## config.mk

```make
export PLATFORM = asap7
export DESIGN_NAME = fetch_decode_queue
export DESIGN_NICKNAME = d
export VERILOG_FILES = /design/src/rtl/pipeline_pkg.sv /design/src/rtl/sync_fifo_ctrl.sv /design/src/rtl/fetch_decode_queue.sv
export SDC_FILE = /design/constraint.sdc
export NUM_CORES = 1
export LEC_CHECK = 0
export ABC_AREA = 1
export BUFFER_PORTS_ARGS = -buffer_cell BUFx3_ASAP7_75t_R
export CORE_MARGIN = 1
export CORE_UTILIZATION = 54
export CORNER = BC
export CTS_CLUSTER_SIZE = 20
export DETAILED_ROUTE_END_ITERATION = 8
export PLACE_DENSITY = 0.75
export SETUP_SLACK_MARGIN = 40.0
export SYNTH_ARGS = -nofsm -noshare
export SYNTH_HDL_FRONTEND = slang
export SYNTH_SLANG_ARGS = --single-unit
```

## constraint.sdc

```tcl
# times in ps, capacitances in fF
create_clock -name iClk -period 200 [get_ports iClk]
set_input_delay 50 -clock iClk [delete_from_list [all_inputs] [get_ports iClk]]
set_output_delay 50 -clock iClk [all_outputs]
set_load 5 [all_outputs]
```

## src/rtl/pipeline_pkg.sv

```systemverilog
// Shared Fetch->Decode pipeline types: the queued entry layout and its bubble value.
package pipeline_pkg;

  localparam int PKG_INSTR_WIDTH = 32;
  localparam int PKG_PC_WIDTH    = 32;

  typedef struct packed {
    logic [PKG_INSTR_WIDTH-1:0] instruction;
    logic [PKG_PC_WIDTH-1:0]    pc;
    logic                       take_jb;
  } FetchEntry_t;

  localparam FetchEntry_t NOP_ENTRY = '0;

  // Queue depth must be a power of two so the pointers wrap on their own.
  function automatic bit depthIsLegal(input int depth);
    return (depth >= 2) && (depth <= 16) && ((depth & (depth - 1)) == 0);
  endfunction

endpackage

```

## src/rtl/sync_fifo_ctrl.sv

```systemverilog
// Pointer/occupancy bookkeeping for an in-order queue with reset > flush > push/pop priority.
module sync_fifo_ctrl #(
  parameter  int DEPTH     = 4,
  localparam int PTR_WIDTH = $clog2(DEPTH),
  localparam int CNT_WIDTH = $clog2(DEPTH) + 1
) (
  input  logic                 clk_i,
  input  logic                 rst_ni,
  input  logic                 flush_i,
  input  logic                 push_req_i,
  input  logic                 pop_req_i,
  output logic                 wr_en_o,
  output logic [PTR_WIDTH-1:0] wr_ptr_o,
  output logic [PTR_WIDTH-1:0] rd_ptr_o,
  output logic [CNT_WIDTH-1:0] count_o,
  output logic                 full_o,
  output logic                 empty_o
);

  logic [PTR_WIDTH-1:0] wr_ptr_q, wr_ptr_d;
  logic [PTR_WIDTH-1:0] rd_ptr_q, rd_ptr_d;
  logic [CNT_WIDTH-1:0] count_q, count_d;
  logic                 push, pop;

  // Full/empty come from the registered count only, so ready never depends on the consumer.
  assign full_o  = (count_q == CNT_WIDTH'(DEPTH));
  assign empty_o = (count_q == '0);
  assign push    = push_req_i & ~full_o;
  assign pop     = pop_req_i & ~empty_o;
  assign wr_en_o = push & ~flush_i;

  assign wr_ptr_o = wr_ptr_q;
  assign rd_ptr_o = rd_ptr_q;
  assign count_o  = count_q;

  // Next-state: flush empties the queue and swallows any same-cycle push or pop.
  always_comb begin
    wr_ptr_d = wr_ptr_q;
    rd_ptr_d = rd_ptr_q;
    count_d  = count_q;
    if (flush_i) begin
      wr_ptr_d = '0;
      rd_ptr_d = '0;
      count_d  = '0;
    end else begin
      if (push) wr_ptr_d = wr_ptr_q + PTR_WIDTH'(1);
      if (pop)  rd_ptr_d = rd_ptr_q + PTR_WIDTH'(1);
      unique case ({push, pop})
        2'b10:   count_d = count_q + CNT_WIDTH'(1);
        2'b01:   count_d = count_q - CNT_WIDTH'(1);
        default: count_d = count_q;
      endcase
    end
  end

  // State registers with synchronous active-low reset.
  always_ff @(posedge clk_i) begin
    if (!rst_ni) begin
      wr_ptr_q <= '0;
      rd_ptr_q <= '0;
      count_q  <= '0;
    end else begin
      wr_ptr_q <= wr_ptr_d;
      rd_ptr_q <= rd_ptr_d;
      count_q  <= count_d;
    end
  end

`ifndef SYNTHESIS
  assert property (@(posedge clk_i) disable iff (!rst_ni) count_q <= CNT_WIDTH'(DEPTH));
`endif

endmodule

```

## src/rtl/fetch_decode_queue.sv

```systemverilog
// DEPTH-entry in-order Fetch->Decode queue with valid/ready on both sides and flush.
module fetch_decode_queue
  import pipeline_pkg::*;
#(
  parameter  int INSTR_WIDTH = PKG_INSTR_WIDTH,
  parameter  int PC_WIDTH    = PKG_PC_WIDTH,
  parameter  int DEPTH       = 4,
  localparam int CNT_WIDTH   = $clog2(DEPTH) + 1
) (
  input  logic                   iClk,
  input  logic                   iRstN,
  input  logic                   iFlushD,
  input  logic                   iValidF,
  input  logic [INSTR_WIDTH-1:0] iInstructionF,
  input  logic [PC_WIDTH-1:0]    iPCF,
  input  logic                   iTakeJBF,
  output logic                   oReadyF,
  output logic                   oValidD,
  input  logic                   iReadyD,
  output logic [INSTR_WIDTH-1:0] oInstructionD,
  output logic [PC_WIDTH-1:0]    oPCD,
  output logic                   oTakeJBD,
  output logic [CNT_WIDTH-1:0]   oCount
);

  localparam int PTR_WIDTH = $clog2(DEPTH);

  if (!depthIsLegal(DEPTH)) begin : gIllegalDepth
    $error("fetch_decode_queue: DEPTH must be a power of two in 2..16");
  end
  if ((INSTR_WIDTH != PKG_INSTR_WIDTH) || (PC_WIDTH != PKG_PC_WIDTH)) begin : gWidthMismatch
    $error("fetch_decode_queue: widths must match the pipeline_pkg entry layout");
  end

  FetchEntry_t          mem_q [DEPTH];
  FetchEntry_t          fetchEntry;
  FetchEntry_t          headEntry;
  logic                 wrEn;
  logic [PTR_WIDTH-1:0] wrPtr, rdPtr;
  logic                 full, empty;

  sync_fifo_ctrl #(.DEPTH(DEPTH)) uCtrl (
    .clk_i      (iClk),
    .rst_ni     (iRstN),
    .flush_i    (iFlushD),
    .push_req_i (iValidF),
    .pop_req_i  (iReadyD),
    .wr_en_o    (wrEn),
    .wr_ptr_o   (wrPtr),
    .rd_ptr_o   (rdPtr),
    .count_o    (oCount),
    .full_o     (full),
    .empty_o    (empty)
  );

  assign fetchEntry = {iInstructionF, iPCF, iTakeJBF};

  // Storage: cleared on reset, written at the write pointer on an accepted push.
  always_ff @(posedge iClk) begin
    if (!iRstN) begin
      for (int i = 0; i < DEPTH; i++) mem_q[i] <= NOP_ENTRY;
    end else if (wrEn) begin
      mem_q[wrPtr] <= fetchEntry;
    end
  end

  // An empty queue presents a NOP bubble rather than stale storage.
  assign headEntry     = empty ? NOP_ENTRY : mem_q[rdPtr];
  assign oReadyF       = ~full;
  assign oValidD       = ~empty;
  assign oInstructionD = headEntry.instruction;
  assign oPCD          = headEntry.pc;
  assign oTakeJBD      = headEntry.take_jb;

`ifndef SYNTHESIS
  assert property (@(posedge iClk) (iRstN && !iFlushD && oValidD && !iReadyD)
                   |=> $stable({oInstructionD, oPCD, oTakeJBD}));
`endif

endmodule
```

==> impl_metrics.json, run 1 <==
{
  "status": "finished, violations left",
  "violations": "negative setup slack",
  "synth_area_um2": 185,
  "fp.dieW_um": 20.5,
  "ys_warn_count": 1,
  "die_y_um": 20.5,
  "grt_max_degree": 66,
  "ant_nets": 0,
  "io_pins": 140,
  "syn_inst": 1304,
  "ff2ff_setup_slack_ps": -35,
  "layout_setup_ws_ps": -99.9,
  "grt_pass1_wl_mm": 6.82,
  "drt-wirelength-per-cell_um": 2.54,
  "port_buffers": 139,
  "via_count": 13900,
  "initial_core_util": 0.546,
  "dpl.hpwl_mm": 2.73,
  "htree_num_levels": 1,
  "gp_congestion": 0.563,
  "synth.area.top_cells": "DFFHQNx1, OAI22x1, AO21x1",
  "finClkSkew_ps": 7.06,
  "worst-endpoint-arrival_ps": 250,
  "r2r_start": "uCtrl.count_o[0]",
  "drtPass1Iterations": 3,
  "grt_setup_unrepaired": "true",
  "setup_viol": 333,
  "clock_latency_ps": 77,
  "vias_per_cell": 7.82,
  "timing.slew.headroom": 0.594,
  "insertedDiodeCount": 0,
  "fmax_mhz": 3330,
  "r2r_end": "mem_q[3][27]",
  "tightest_slew_ps": 130,
  "seqCellArea_um2": 78.5,
  "whs_path_depth": 4,
  "die_area_um2": 421,
  "setup-tns-final_ps": -13382,
  "synth.distinct_cells": 24,
  "drv_slew": 0,
  "core_um2": 339,
  "critPathMaxFanout": 49,
  "clkTransAtPathRegs_ps": 13,
  "synth.most_common_cell": "DFFHQNx1",
  "drt_iter0_markers": 253,
  "holdWs_ps": 6.29,
  "instances_no_fill": 1780,
  "ys_seq_area_frac": 0.423,
  "ys_seq_elements": 269,
  "final_util": 0.702,
  "hold_path.startpoint": "iPCF[12]",
  "avgSynthCellArea_um2": 0.142,
  "hold_end": "mem_q[0][13]",
  "timing.final.crit_period_ps": 300,
  "ctsLongestPathBuffers": 3,
  "reg2reg_depth": 13,
  "synth_area_leader_cell": "DFFHQNx1",
  "num-fill-cells": 1523,
  "syn_nets": 1374,
  "root_buffer": "BUFx4",
  "drc": 0,
  "hold_viol": 0,
  "cp-end-kind": "primary output",
  "powerDensity_nw_per_um2": 18900,
  "p_leak_nw": 169,
  "grt_overflow": 0,
  "period_share": 1.50,
  "start_kind": "flip-flop",
  "place_ws_ps": -12.1,
  "cts_tree": "done",
  "max_cap_viol_count": 0,
  "row_count": 68,
  "multi_input_area_um2": 90.4,
  "synthArstFlopShare": 0,
  "path_class": "reg -> out",
  "finalWirelength_mm": 4.52,
  "synth_top_area_frac": 0.423,
  "ir_drop_mv": 6.09,
  "dominantRegCellSynth": "DFFHQNx1",
  "grt_pass1_vias": 12800,
  "grt_use_total": 0.123,
  "syn2layout_area_growth_pct": 28.6,
  "ys_top_cells_by_count": "DFFHQNx1, AO21x1, OAI22x1",
  "cts_sinks": 269,
  "drive_gt1_frac": 0.374,
  "hp-class": "in -> reg",
  "fin_nets": 1691,
  "cts_made_buffers": 31,
  "worstPathRequired_ps": 150,
  "place_inst": 1557
}
## critical path, cell delays in order (launching register included)
cell and delay [ps]:
DFFHQNx1 48, BUFx10 29, AO21x1 26, AO21x1 18, AOI21x1 12, BUFx3 19
## flip-flops by register name, indices dropped and copies added, names as in the netlist, named ones only
signal / flops
mem_q: 260
uCtrl.count_o: 3
uCtrl.rd_ptr_o: 2
uCtrl.wr_ptr_o: 2
## layout make-up
class	instances	area share
timing repair buffer	407	0.214
sequential	269	0.329
inverter	144	0.0278
clock buffer	56	0.0327
multi-input combinational	768	0.380
tap	136	0.0166
## through the flow
step,area (µm²),power (mW)
after floorplan,190,2.61
final,238,4.49
after global placement,203,2.69
after detailed placement,203,2.70
after global routing,238,4.58
after CTS,233,4.46
## layout by cell type, fill, tap and decap left out, types with 3 or more instances in the layout
cell type,n
OA21x2,4
BUFx2,78
OAI22x1,195
BUFx12f,63
DFFHQNx2,3
INVx3,3
INVx1,135
DFFHQNx1,266
AOI21x1,68
BUFx6f,69
BUFx4f,19
BUFx8,28
BUFx4,5
AO21x1,262
BUFx3,195
AND2x2,5
NOR2x1,8
NAND2x2,127
OAI21x1,3
NAND2x1,23
OR5x1,65
INVx4,3
## where the power goes
| group | internal [mW] | total (mW) | switching [mW] |
|---|---|---|---|
| sequential | 2.09 | 2.12 | 0.0307 |
| clock | 0.938 | 1.67 | 0.731 |
| combinational | 0.341 | 0.707 | 0.366 |
## cell families (layout without fill, tap and decap cells)
| logic type | Yosys count | count (layout) | share of synthesized area |
|---|---|---|---|
| and+or+nand+nor | 231 | 234 | 0.153 |
| xor gates and xnor gates | 1 | 1 | 0.000866 |
| buffers and inverters | 271 | 607 | 0.0985 |
| AOI/OAI and AO/OA | 532 | 533 | 0.324 |
| DFF | 269 | 269 | 0.423 |
## per-layer routing
metal  global-route usage  routed length, µm
M2                  0.294               1630
M3                  0.255               2240
M4                 0.0249                533
M5                 0.0213                118
M6                      0                  0
M7                      0                  0
## timing repair
item                                    4_1_cts  5_1_grt
cloned                                       36       11
setup buffers                                39       16
pin swaps                                    39       39
resized for setup                           171       54
endpoints found under the setup margin      336      339
endpoints found under the hold margin       195        0
hold buffers                                 65        0
## worst max-delay path by stage
stage               depth (start not counted)              from               end  slack (ps)
CTS                                         6         flip-flop           oPCD[6]         -86
finish                                      5         flip-flop           oPCD[1]        -100
floorplan                                   7  uCtrl.count_o[0]  oInstructionD[0]          -5
global route                                5         flip-flop           oPCD[1]        -105
detailed placement                         10             iRstN      mem_q[3][32]         -12
global placement                           10             iRstN      mem_q[3][51]          -9
(Power assumes the default switching activity.)
==> run 2: changes to the inputs <==
SKIP_LAST_GASP = 1   (was not set)
==> run 2 against run 1 <==
  * Setup slack got worse by 8.9 ps
  * Non-clock buffer count rose by 15
  * Count of clock-buffer cells in the layout did not move
  * Design area rose by 1.7%
  * Critical path type unchanged
  * Sequential power barely moved
  * Highest routed layer unchanged
  * Global-route usage barely moved
  * Worst hold slack got worse by 0.71 ps
  * The flow still finishes with violations (negative setup slack)
  * Wire length rose by 2.9%
  * Critical path depth did not move
  * Die area did not move
==> impl_metrics.json, run 2 (same netlist as run 1, synthesis figures left out) <==
{
  "tightest_slew_ps": 128,
  "period_share": 1.54,
  "drc": 0,
  "critPathSlowestCell": "DFFHQNx1",
  "sw_frac_of_total": 0.252,
  "critPathMaxFanout": 49,
  "pwr-share-clk": 0.370,
  "ir_drop_mv": 5.35,
  "cp-end-kind": "primary output",
  "r2r_start": "uCtrl.count_o[0]",
  "cts_tree": "done",
  "row_count": 68,
  "max_stage_delay_ps": 48,
  "reg2reg_depth": 13,
  "final_util": 0.714,
  "insertedDiodeCount": 0,
  "layout_commonest_cell": "DFFHQNx1",
  "cpMostUsedCell": "AO21x1",
  "top_register": "mem_q",
  "grt_setup_unrepaired": "true",
  "drive_gt1_frac": 0.381,
  "cp_num_cells": 5,
  "place_inst": 1557,
  "seqPwrFrac": 0.468,
  "multi_input_area_um2": 90.6,
  "fmax_mhz": 3240,
  "htree_num_levels": 1,
  "root_buffer": "BUFx4",
  "crit_family": "compound AO/OA/AOI/OAI gates",
  "vias_per_cell": 7.88,
  "critPathCapture": "oPCD[1]",
  "gp_congestion": 0.563,
  "timing.slew.headroom": 0.600,
  "grt_pass1_wl_mm": 6.80,
  "die_y_um": 20.5,
  "holdWs_ps": 5.58,
  "path_class": "reg -> out",
  "setup_viol": 336,
  "combPwrFrac": 0.162,
  "cts_sinks": 269,
  "hp-class": "in -> reg",
  "p_leak_nw": 175,
  "max_cap_viol_count": 0,
  "fin_nets": 1706,
  "cp_cell_sequence": "BUFx10 -> AO21x1 -> AO21x1 -> AOI21x1 -> BUFx3",
  "via_count": 14200,
  "ff2ff_setup_slack_ps": -47,
  "finClkSkew_ps": 5.02,
  "cts_made_buffers": 31,
  "crit_buf_inv": 2,
  "grt_use_total": 0.123,
  "worst-endpoint-arrival_ps": 259,
  "netSwitchingPower_mw": 1.14,
  "grt_overflow": 0,
  "ant_nets": 0,
  "hold_viol": 0,
  "fp.dieW_um": 20.5,
  "instances_no_fill": 1795,
  "worstPathRequired_ps": 150,
  "violations": "negative setup slack",
  "status": "finished, violations left",
  "finalPower_mw": 4.52,
  "ctsLongestPathBuffers": 3,
  "num-fill-cells": 1467,
  "drv_slew": 0,
  "seqCellArea_um2": 78.5,
  "io_pins": 140,
  "final_cell_mix": "DFFHQNx1, AO21x1, OAI22x1",
  "powerDensity_nw_per_um2": 18700,
  "initial_core_util": 0.546,
  "drtPass1Iterations": 4,
  "layout_setup_ws_ps": -109,
  "largest_register_ffs": 260,
  "die_area_um2": 421,
  "clock_latency_ps": 76,
  "place_ws_ps": -12.1,
  "port_buffers": 139,
  "clkTransAtPathRegs_ps": 13,
  "intPower_mw": 3.39,
  "start_kind": "flip-flop",
  "dpl.hpwl_mm": 2.73,
  "r2r_end": "mem_q[1][33]",
  "timing.final.crit_period_ps": 309,
  "finalWirelength_mm": 4.65,
  "core_um2": 339,
  "grt_pass1_vias": 12800,
  "grt_max_degree": 66,
  "drt-wirelength-per-cell_um": 2.59,
  "drt_iter0_markers": 237,
  "syn2layout_area_growth_pct": 30.7
}
==> run 2: changes by cell type in the layout (fill, tap and decap cells not counted), moves of 2 or more <==
cell	delta
BUFx3	-4
BUFx6f	+11
BUFx12f	+11
BUFx4f	-2
==> run 2: power by group through the flow <==
stage | Clock (mW) | Combinational [mW] | Sequential, mW
after global placement | 0 | 0.513 | 2.18
after CTS | 1.67 | 0.674 | 2.12
final | 1.67 | 0.733 | 2.12
after global routing | 1.74 | 0.752 | 2.12
after detailed placement | 0 | 0.515 | 2.18
after floorplan | 0 | 0.432 | 2.18
==> run 2: worst min-delay path by stage <==
stage            startpoint  slack, ps  cells after the start      endpoint
2_1_floorplan  mem_q[0][14]         33                      1  mem_q[0][14]
3_3_place_gp    mem_q[0][6]         34                      1   mem_q[0][6]
3_5_place_dp    mem_q[1][1]         34                      1   mem_q[1][1]
4_1_cts            iPCF[21]          3                      4  mem_q[1][22]
5_1_grt            iPCF[21]        0.8                      4  mem_q[1][22]
6_report           iPCF[21]          6                      4  mem_q[1][22]
==> run 2: cell type report <==
cell class	count	share of cell area
sequential	269	0.324
tap	136	0.0164
timing repair buffer	422	0.226
clock buffer	56	0.0321
multi-input combinational	768	0.374
inverter	144	0.0273
==> run 2: routing by layer <==
metal  wire length (µm)  GRT usage
M7                    0          0
M6                    0          0
M5                  128     0.0215
M4                  590     0.0249
M3                 2310      0.254
M2                 1630      0.294
==> run 2: tightest hold or removal path, cell delays in order <==
cell and delay, ps:
BUFx2 10, BUFx3 11, INVx1 13, OAI22x1 8
==> run 2: timing repair <==
item                                    CTS  global route
hold buffers                             65             0
hold endpoints to repair                195             0
gates resized for setup                 170            93
pin swaps                                39            50
gates cloned                             36            13
endpoints found under the setup margin  336           339
setup buffers                            39            29
==> run 2: through the flow <==
step / setup TNS, ps / instance area (µm²)
3_5_place_dp: -874 / 203
2_1_floorplan: -537 / 190
4_1_cts: -10194 / 233
5_1_grt: -18268 / 242
3_3_place_gp: -706 / 203
6_report: -16511 / 242
